<file path="src/rtl/mem_port_if.sv">
// Bundled fetch, data and RAM signals of the memory-port arbiter.
// The arbiter connects through slave; the requesters and RAM model connect through master.
interface mem_port_if #(
  parameter int ADDR_W = 32,
  parameter int DATA_W = 32
);
  logic              if_req;
  logic [ADDR_W-1:0] if_addr;
  logic              if_gnt;
  logic              if_done;
  logic [DATA_W-1:0] if_rdata;

  logic              d_req;
  logic              d_we;
  logic [3:0]        d_be;
  logic [ADDR_W-1:0] d_addr;
  logic [DATA_W-1:0] d_wdata;
  logic              d_gnt;
  logic              d_done;
  logic [DATA_W-1:0] d_rdata;

  logic              ram_en;
  logic              ram_we;
  logic [3:0]        ram_be;
  logic [ADDR_W-1:0] ram_addr;
  logic [DATA_W-1:0] ram_wdata;
  logic [DATA_W-1:0] ram_rdata;
  logic              ram_ready;

  logic              busy;
  logic              err;

  modport slave (
    input  if_req, if_addr, d_req, d_we, d_be, d_addr, d_wdata, ram_rdata, ram_ready,
    output if_gnt, if_done, if_rdata, d_gnt, d_done, d_rdata,
           ram_en, ram_we, ram_be, ram_addr, ram_wdata, busy, err
  );

  modport master (
    output if_req, if_addr, d_req, d_we, d_be, d_addr, d_wdata, ram_rdata, ram_ready,
    input  if_gnt, if_done, if_rdata, d_gnt, d_done, d_rdata,
           ram_en, ram_we, ram_be, ram_addr, ram_wdata, busy, err
  );
endinterface

</file>
<file path="src/rtl/mem_port_arbiter.sv">
// Two-requester (fetch/data) arbiter onto a single RAM port with data priority,
// fetch anti-starvation, RAM-wait timeout and registered completion pulses.
module mem_port_arbiter #(
  parameter int ADDR_W     = 32,
  parameter int DATA_W     = 32,
  parameter int STARVE_MAX = 3,
  parameter int TIMEOUT    = 15
) (
  input  logic        clk,
  input  logic        rst_n,
  mem_port_if.slave   bus
);
  localparam int SW = (STARVE_MAX < 1) ? 1 : $clog2(STARVE_MAX + 1);
  localparam int WW = (TIMEOUT < 1) ? 1 : $clog2(TIMEOUT + 1);
  localparam logic [SW-1:0] STARVE_LIM = SW'(STARVE_MAX);
  localparam logic [WW-1:0] WAIT_LIM   = WW'(TIMEOUT);

  typedef enum logic [1:0] {IDLE = 2'd0, IF_ACC = 2'd1, D_ACC = 2'd2} state_t;

  state_t            state, state_d;
  logic [SW-1:0]     starve_cnt;
  logic [WW-1:0]     wait_cnt;
  logic [ADDR_W-1:0] lat_addr;
  logic              lat_we;
  logic [3:0]        lat_be;
  logic [DATA_W-1:0] lat_wdata;
  logic              if_done_q, d_done_q, err_q;
  logic [DATA_W-1:0] if_rdata_q, d_rdata_q;

  logic in_acc, acc_ok, acc_abort, acc_end;
  logic enter_if, enter_d;

  assign in_acc    = (state != IDLE);
  assign acc_ok    = in_acc && bus.ram_ready;
  // ready in the limit cycle wins over the timeout
  assign acc_abort = in_acc && !bus.ram_ready && (wait_cnt == WAIT_LIM);
  assign acc_end   = acc_ok || acc_abort;
  assign enter_if  = (state == IDLE) && (state_d == IF_ACC);
  assign enter_d   = (state == IDLE) && (state_d == D_ACC);

  always_ff @(posedge clk or negedge rst_n) begin
    if (!rst_n) state <= IDLE;
    else        state <= state_d;
  end

  always_comb begin
    state_d = state;
    case (state)
      IDLE: begin
        if (bus.d_req && bus.if_req)
          state_d = (starve_cnt == STARVE_LIM) ? IF_ACC : D_ACC;
        else if (bus.d_req)
          state_d = D_ACC;
        else if (bus.if_req)
          state_d = IF_ACC;
      end
      IF_ACC, D_ACC: if (acc_end) state_d = IDLE;
      default: state_d = IDLE;
    endcase
  end

  // Access qualifiers are captured once; requester inputs are don't-care until IDLE.
  always_ff @(posedge clk or negedge rst_n) begin
    if (!rst_n) begin
      lat_addr  <= '0;
      lat_we    <= 1'b0;
      lat_be    <= 4'b0000;
      lat_wdata <= '0;
    end else if (enter_d) begin
      lat_addr  <= bus.d_addr;
      lat_we    <= bus.d_we;
      lat_be    <= bus.d_be;
      lat_wdata <= bus.d_wdata;
    end else if (enter_if) begin
      lat_addr  <= bus.if_addr;
      lat_we    <= 1'b0;
      lat_be    <= 4'b1111;
      lat_wdata <= '0;
    end
  end

  always_ff @(posedge clk or negedge rst_n) begin
    if (!rst_n) begin
      starve_cnt <= '0;
      wait_cnt   <= '0;
    end else begin
      if (enter_if)
        starve_cnt <= '0;
      else if (enter_d && bus.if_req && (starve_cnt != STARVE_LIM))
        starve_cnt <= starve_cnt + 1'b1;

      if (!in_acc)
        wait_cnt <= '0;
      else if (!bus.ram_ready && (wait_cnt != WAIT_LIM))
        wait_cnt <= wait_cnt + 1'b1;
    end
  end

  always_ff @(posedge clk or negedge rst_n) begin
    if (!rst_n) begin
      if_done_q  <= 1'b0;
      d_done_q   <= 1'b0;
      if_rdata_q <= '0;
      d_rdata_q  <= '0;
      err_q      <= 1'b0;
    end else begin
      if_done_q <= (state == IF_ACC) && acc_end;
      d_done_q  <= (state == D_ACC) && acc_end;
      if ((state == IF_ACC) && acc_ok)
        if_rdata_q <= bus.ram_rdata;
      if ((state == D_ACC) && acc_ok && !lat_we)
        d_rdata_q <= bus.ram_rdata;
      if (acc_abort)
        err_q <= 1'b1;
    end
  end

  assign bus.ram_en    = in_acc;
  assign bus.ram_we    = (state == D_ACC) && lat_we;
  assign bus.ram_be    = in_acc ? lat_be : 4'b0000;
  assign bus.ram_addr  = in_acc ? lat_addr : '0;
  assign bus.ram_wdata = (state == D_ACC) ? lat_wdata : '0;

  assign bus.if_gnt    = (state == IF_ACC);
  assign bus.d_gnt     = (state == D_ACC);
  assign bus.if_done   = if_done_q;
  assign bus.d_done    = d_done_q;
  assign bus.if_rdata  = if_rdata_q;
  assign bus.d_rdata   = d_rdata_q;
  assign bus.busy      = in_acc;
  assign bus.err       = err_q;
endmodule

</file>
<file path="src/flat_wrapper.sv">
// flat-port wrapper written by rule: the top's interface ports become plain ports
module mem_port_arbiter_flat 
#(
  parameter int ADDR_W     = 32,
  parameter int DATA_W     = 32,
  parameter int STARVE_MAX = 3,
  parameter int TIMEOUT    = 15
)
  (clk, rst_n, bus_if_req, bus_if_addr, bus_d_req, bus_d_we, bus_d_be, bus_d_addr, bus_d_wdata, bus_ram_rdata, bus_ram_ready, bus_if_gnt, bus_if_done, bus_if_rdata, bus_d_gnt, bus_d_done, bus_d_rdata, bus_ram_en, bus_ram_we, bus_ram_be, bus_ram_addr, bus_ram_wdata, bus_busy, bus_err);
  mem_port_if #(.ADDR_W(ADDR_W), .DATA_W(DATA_W)) bus_i ();
  input  logic clk;
  input  logic rst_n;
  input wire logic [$bits(bus_i.if_req)-1:0] bus_if_req;
  input wire logic [$bits(bus_i.if_addr)-1:0] bus_if_addr;
  input wire logic [$bits(bus_i.d_req)-1:0] bus_d_req;
  input wire logic [$bits(bus_i.d_we)-1:0] bus_d_we;
  input wire logic [$bits(bus_i.d_be)-1:0] bus_d_be;
  input wire logic [$bits(bus_i.d_addr)-1:0] bus_d_addr;
  input wire logic [$bits(bus_i.d_wdata)-1:0] bus_d_wdata;
  input wire logic [$bits(bus_i.ram_rdata)-1:0] bus_ram_rdata;
  input wire logic [$bits(bus_i.ram_ready)-1:0] bus_ram_ready;
  output wire logic [$bits(bus_i.if_gnt)-1:0] bus_if_gnt;
  output wire logic [$bits(bus_i.if_done)-1:0] bus_if_done;
  output wire logic [$bits(bus_i.if_rdata)-1:0] bus_if_rdata;
  output wire logic [$bits(bus_i.d_gnt)-1:0] bus_d_gnt;
  output wire logic [$bits(bus_i.d_done)-1:0] bus_d_done;
  output wire logic [$bits(bus_i.d_rdata)-1:0] bus_d_rdata;
  output wire logic [$bits(bus_i.ram_en)-1:0] bus_ram_en;
  output wire logic [$bits(bus_i.ram_we)-1:0] bus_ram_we;
  output wire logic [$bits(bus_i.ram_be)-1:0] bus_ram_be;
  output wire logic [$bits(bus_i.ram_addr)-1:0] bus_ram_addr;
  output wire logic [$bits(bus_i.ram_wdata)-1:0] bus_ram_wdata;
  output wire logic [$bits(bus_i.busy)-1:0] bus_busy;
  output wire logic [$bits(bus_i.err)-1:0] bus_err;
  assign bus_i.if_req = bus_if_req;
  assign bus_i.if_addr = bus_if_addr;
  assign bus_i.d_req = bus_d_req;
  assign bus_i.d_we = bus_d_we;
  assign bus_i.d_be = bus_d_be;
  assign bus_i.d_addr = bus_d_addr;
  assign bus_i.d_wdata = bus_d_wdata;
  assign bus_i.ram_rdata = bus_ram_rdata;
  assign bus_i.ram_ready = bus_ram_ready;
  assign bus_if_gnt = bus_i.if_gnt;
  assign bus_if_done = bus_i.if_done;
  assign bus_if_rdata = bus_i.if_rdata;
  assign bus_d_gnt = bus_i.d_gnt;
  assign bus_d_done = bus_i.d_done;
  assign bus_d_rdata = bus_i.d_rdata;
  assign bus_ram_en = bus_i.ram_en;
  assign bus_ram_we = bus_i.ram_we;
  assign bus_ram_be = bus_i.ram_be;
  assign bus_ram_addr = bus_i.ram_addr;
  assign bus_ram_wdata = bus_i.ram_wdata;
  assign bus_busy = bus_i.busy;
  assign bus_err = bus_i.err;
  mem_port_arbiter #(.ADDR_W(ADDR_W), .DATA_W(DATA_W), .STARVE_MAX(STARVE_MAX), .TIMEOUT(TIMEOUT)) u_core (.clk(clk), .rst_n(rst_n), .bus(bus_i));
endmodule
</file>
<file path="config.mk">
export PLATFORM = ihp-sg13g2
export DESIGN_NAME = mem_port_arbiter_flat
export DESIGN_NICKNAME = d
export VERILOG_FILES = /design/src/rtl/mem_port_if.sv /design/src/rtl/mem_port_arbiter.sv /design/src/flat_wrapper.sv
export SDC_FILE = /design/constraint.sdc
export NUM_CORES = 1
export LEC_CHECK = 0
export BUFFER_PORTS_ARGS = -buffer_cell sg13g2_buf_2
export CORE_ASPECT_RATIO = 0.5
export CORE_MARGIN = 35
export CORE_UTILIZATION = 45
export DETAILED_ROUTE_END_ITERATION = 6
export PLACE_DENSITY = 0.78
export SLEW_MARGIN = 10
export SYNTH_ARGS = -nofsm -noshare
export SYNTH_HDL_FRONTEND = slang
export SYNTH_SLANG_ARGS = --single-unit
</file>
<file path="constraint.sdc">
create_clock -name clk -period 1.1 [get_ports clk]
set_clock_uncertainty 0.15 [all_clocks]
set_input_delay 0.22 -clock clk [delete_from_list [all_inputs] [get_ports clk]]
set_output_delay 0.22 -clock clk [all_outputs]
set_load 0.005 [all_outputs]
</file>
==> reports/metrics.csv <==
metric,value,unit
Sw Ratio,25.9,%
clock network power share,23.2,%
prevailing post-synth register cell,dfrbpq_1,
total gr overflow,0,
Placer Congestion,0.543,
vias per cell,6.03,
Routed WL per cell,37.0,µm
Fin Hold WS,0.0168,ns
io pins,278,
WP data arrival,1.14,ns
largest net degree at the start of global routing,17,
Core ar.,25000,µm²
Final WS setup,-0.412,ns
buffers added on ports,277,
die height,184,µm
FF+latch area,7060,µm²
drt drc,0,
"Net Count, Synth",709,
#FFs+latches synth,144,
Leakage,580,nW
Tmin final,1.51,ns
global-route wire length before repair,58.3,mm
DR WL Metal4,2.90,mm
Clock Latency Late Sink,0.36,ns
antenna violations before repair,0,
Worst setup SP type,register,
post-synthesis sequential area ratio,60.1,%
area post-placement,15100,µm²
row cnt,29,
die area,54900,µm²
element type at the critical path end,primary output,
TritonRoute pass-1 iters,4,
final WL,42.2,mm
crit path kind,reg -> out,
syn_area_per_cell,20.5,µm²
CTS tree,done,
Tap Cells,0,
area grow syn2layout,70.4,%
post-DP HPWL,27.2,mm
RSZ-0062 raised after global routing,yes,
share of cells above drive strength 1,43.6,%
Nets,1265,
antenna-violating nets left,0,
worst hold path class,in -> async,
Root Buffer,buf_8,
wire length on Metal2,27.0,mm
final core utilization,80.0,%
1st-iter DRT viols,543,
CTS Buffer Depth,3,
post-synthesis cell count,571,
Pwr Density,1370,nW/µm²
Finished Cell Area,20000,µm²
Comb pwr share,35.9,%
post-synth cell types,27,
VDD IR max,62500,µV
Pint,0.0203,W
slew at the pin with the worst max-slew slack,0.232,ns
wire length on Metal3,12.3,mm
failing checks,"max-fanout violations, negative setup slack",
switching power,0.00709,W
Slew HR,90.7,%
Ant. Diodes,0,
critical path required time,0.73,ns
status,"complete, but fails checks",
"most common cell after layout, fill and taps aside",buf_2,
CTS Buf Count,49,
max-fanout violation count,1,
CTS sink cnt,144,
fin crit share,137,%
via count,6875,
clk slew on worst S/H paths,0.03,ns
GRT Total Usage,9.51,%
htree depth,5,
"commonest non-fill, non-tap cells in the layout","buf_2, dfrbpq_1, dlygate4sd3_1",
CP Max Fanout,5,
number of global-route vias before repair,6709,
yosys warns,1,
Finish-stage setup viols,209,
fin. max-slew vios,0,
Final Hold Viols,0,
Reg power frac,40.8,%
Post-Syn Area,11700,µm²
Initial Util,46.9,%
area of the multi-input gates,3720,µm²
Die Wd,298,µm
fillers,795,
total of max-cap violations,0,
Max Fclk,661,MHz
metal layers:
metal,vias up,part of all wire [%],GRT usage [%]
Metal5,-,0,0
Metal4,0,6.9,1.11
Metal3,355,29,9.98
Metal2,3354,64,29.2
Metal1,3166,-,-
metrics by stage:
| stage | TNS (ns) | setup slack (ns) | instances | total power, W |
|---|---|---|---|---|
| finish | -57.47 | -0.412 | 1141 | 0.0274 |
| global route | -65.54 | -0.460 | 1141 | 0.0284 |
| CTS | -34.46 | -0.369 | 1125 | 0.0264 |
| detailed placement | -8.37 | -0.193 | 919 | 0.0185 |
| global placement | -4.83 | -0.0944 | 917 | 0.0183 |
| floorplan | 0 | 0.0161 | 571 | 0.0145 |
layout make-up:
type	count	area share (%)
repair buffers	547	36.0
flip-flops and latches	144	35.3
multi-input cells	309	18.6
clock buffers	49	7.52
inverters	76	2.13
clock inverters	16	0.436
flip-flops by register name, indices dropped and copies added, names as in the netlist:
name	count
u_core.bus.d_done	1
u_core.bus.d_rdata	32
u_core.bus.err	1
u_core.bus.if_done	1
u_core.bus.if_rdata	32
u_core.lat_addr	32
u_core.lat_be	4
u_core.lat_wdata	32
u_core.lat_we	1
u_core.starve_cnt	2
u_core.state	2
u_core.wait_cnt	4
synthesized netlist by cell type (2+ instances only):
cell	number	area, µm²
nand2_1	39	283
nor3_1	3	27.2
nor2b_1	6	54.4
buf_1	10	72.6
buf_4	9	131
mux2_1	65	1180
inv_1	76	414
nor2b_2	2	25.4
a21oi_1	3	27.2
dfrbpq_1	144	7050
buf_16	4	181
buf_8	9	212
o21ai_1	5	45.4
a21oi_2	32	464
a22oi_1	69	749
nor2_1	38	276
nand3_1	5	45.4
buf_2	10	90.7
and2_1	34	308
final timing paths:
check	start	to	slack (ns)	cells after the start
worst max-delay path	u_core.state[1]$_DFF_PN0_	bus_ram_wdata[8]	-0.41	6
worst min-delay path	rst_n	u_core.lat_we$_DFFE_PN0P_	0.02	1
worst max register to register	u_core.state[1]$_DFF_PN0_	u_core.lat_addr[17]$_DFFE_PN0P_	-0.38	10
worst min register to register	u_core.lat_wdata[17]$_DFFE_PN0P_	u_core.lat_wdata[17]$_DFFE_PN0P_	0.15	2
max in group asynchronous	rst_n	u_core.bus.d_rdata[31]$_DFFE_PN0P_	0.30	4
min in group clk	bus_ram_ready	u_core.wait_cnt[0]$_DFFE_PN0P_	0.04	4
power by group through the flow:
stage	Clock [W]	Combinational, W	Sequential [W]
global route	0.00661	0.0104	0.0113
global placement	0	0.00722	0.0110
finish	0.00635	0.00984	0.0112
CTS	0.00630	0.00901	0.0111
detailed placement	0	0.00738	0.0111
floorplan	0	0.00356	0.0110
cell families after synthesis:
| family | Yosys count | synth area share, % |
|---|---|---|
| and+or+nand+nor | 134 | 9.34 |
| muxes | 65 | 10.1 |
| DFF | 144 | 60.1 |
| buffers and inverters | 118 | 9.39 |
| AOI/OAI and AO/OA | 110 | 11.1 |
critical path, stage by stage, from the launching register on:
cell and delay, ns:
dfrbpq_2 0.19, nor2b_2 0.15, buf_8 0.12, buf_8 0.07, buf_8 0.06, and2_1 0.09
buf_2 0.09
repair_timing:
action,in CTS,in global routing
pin swaps,9,19
hold buffers,133,0
resized for setup,96,29
setup buffers,9,17
endpoints found under the setup margin,173,201
endpoints found under the hold margin,133,0
(Power assumes the default switching activity.)
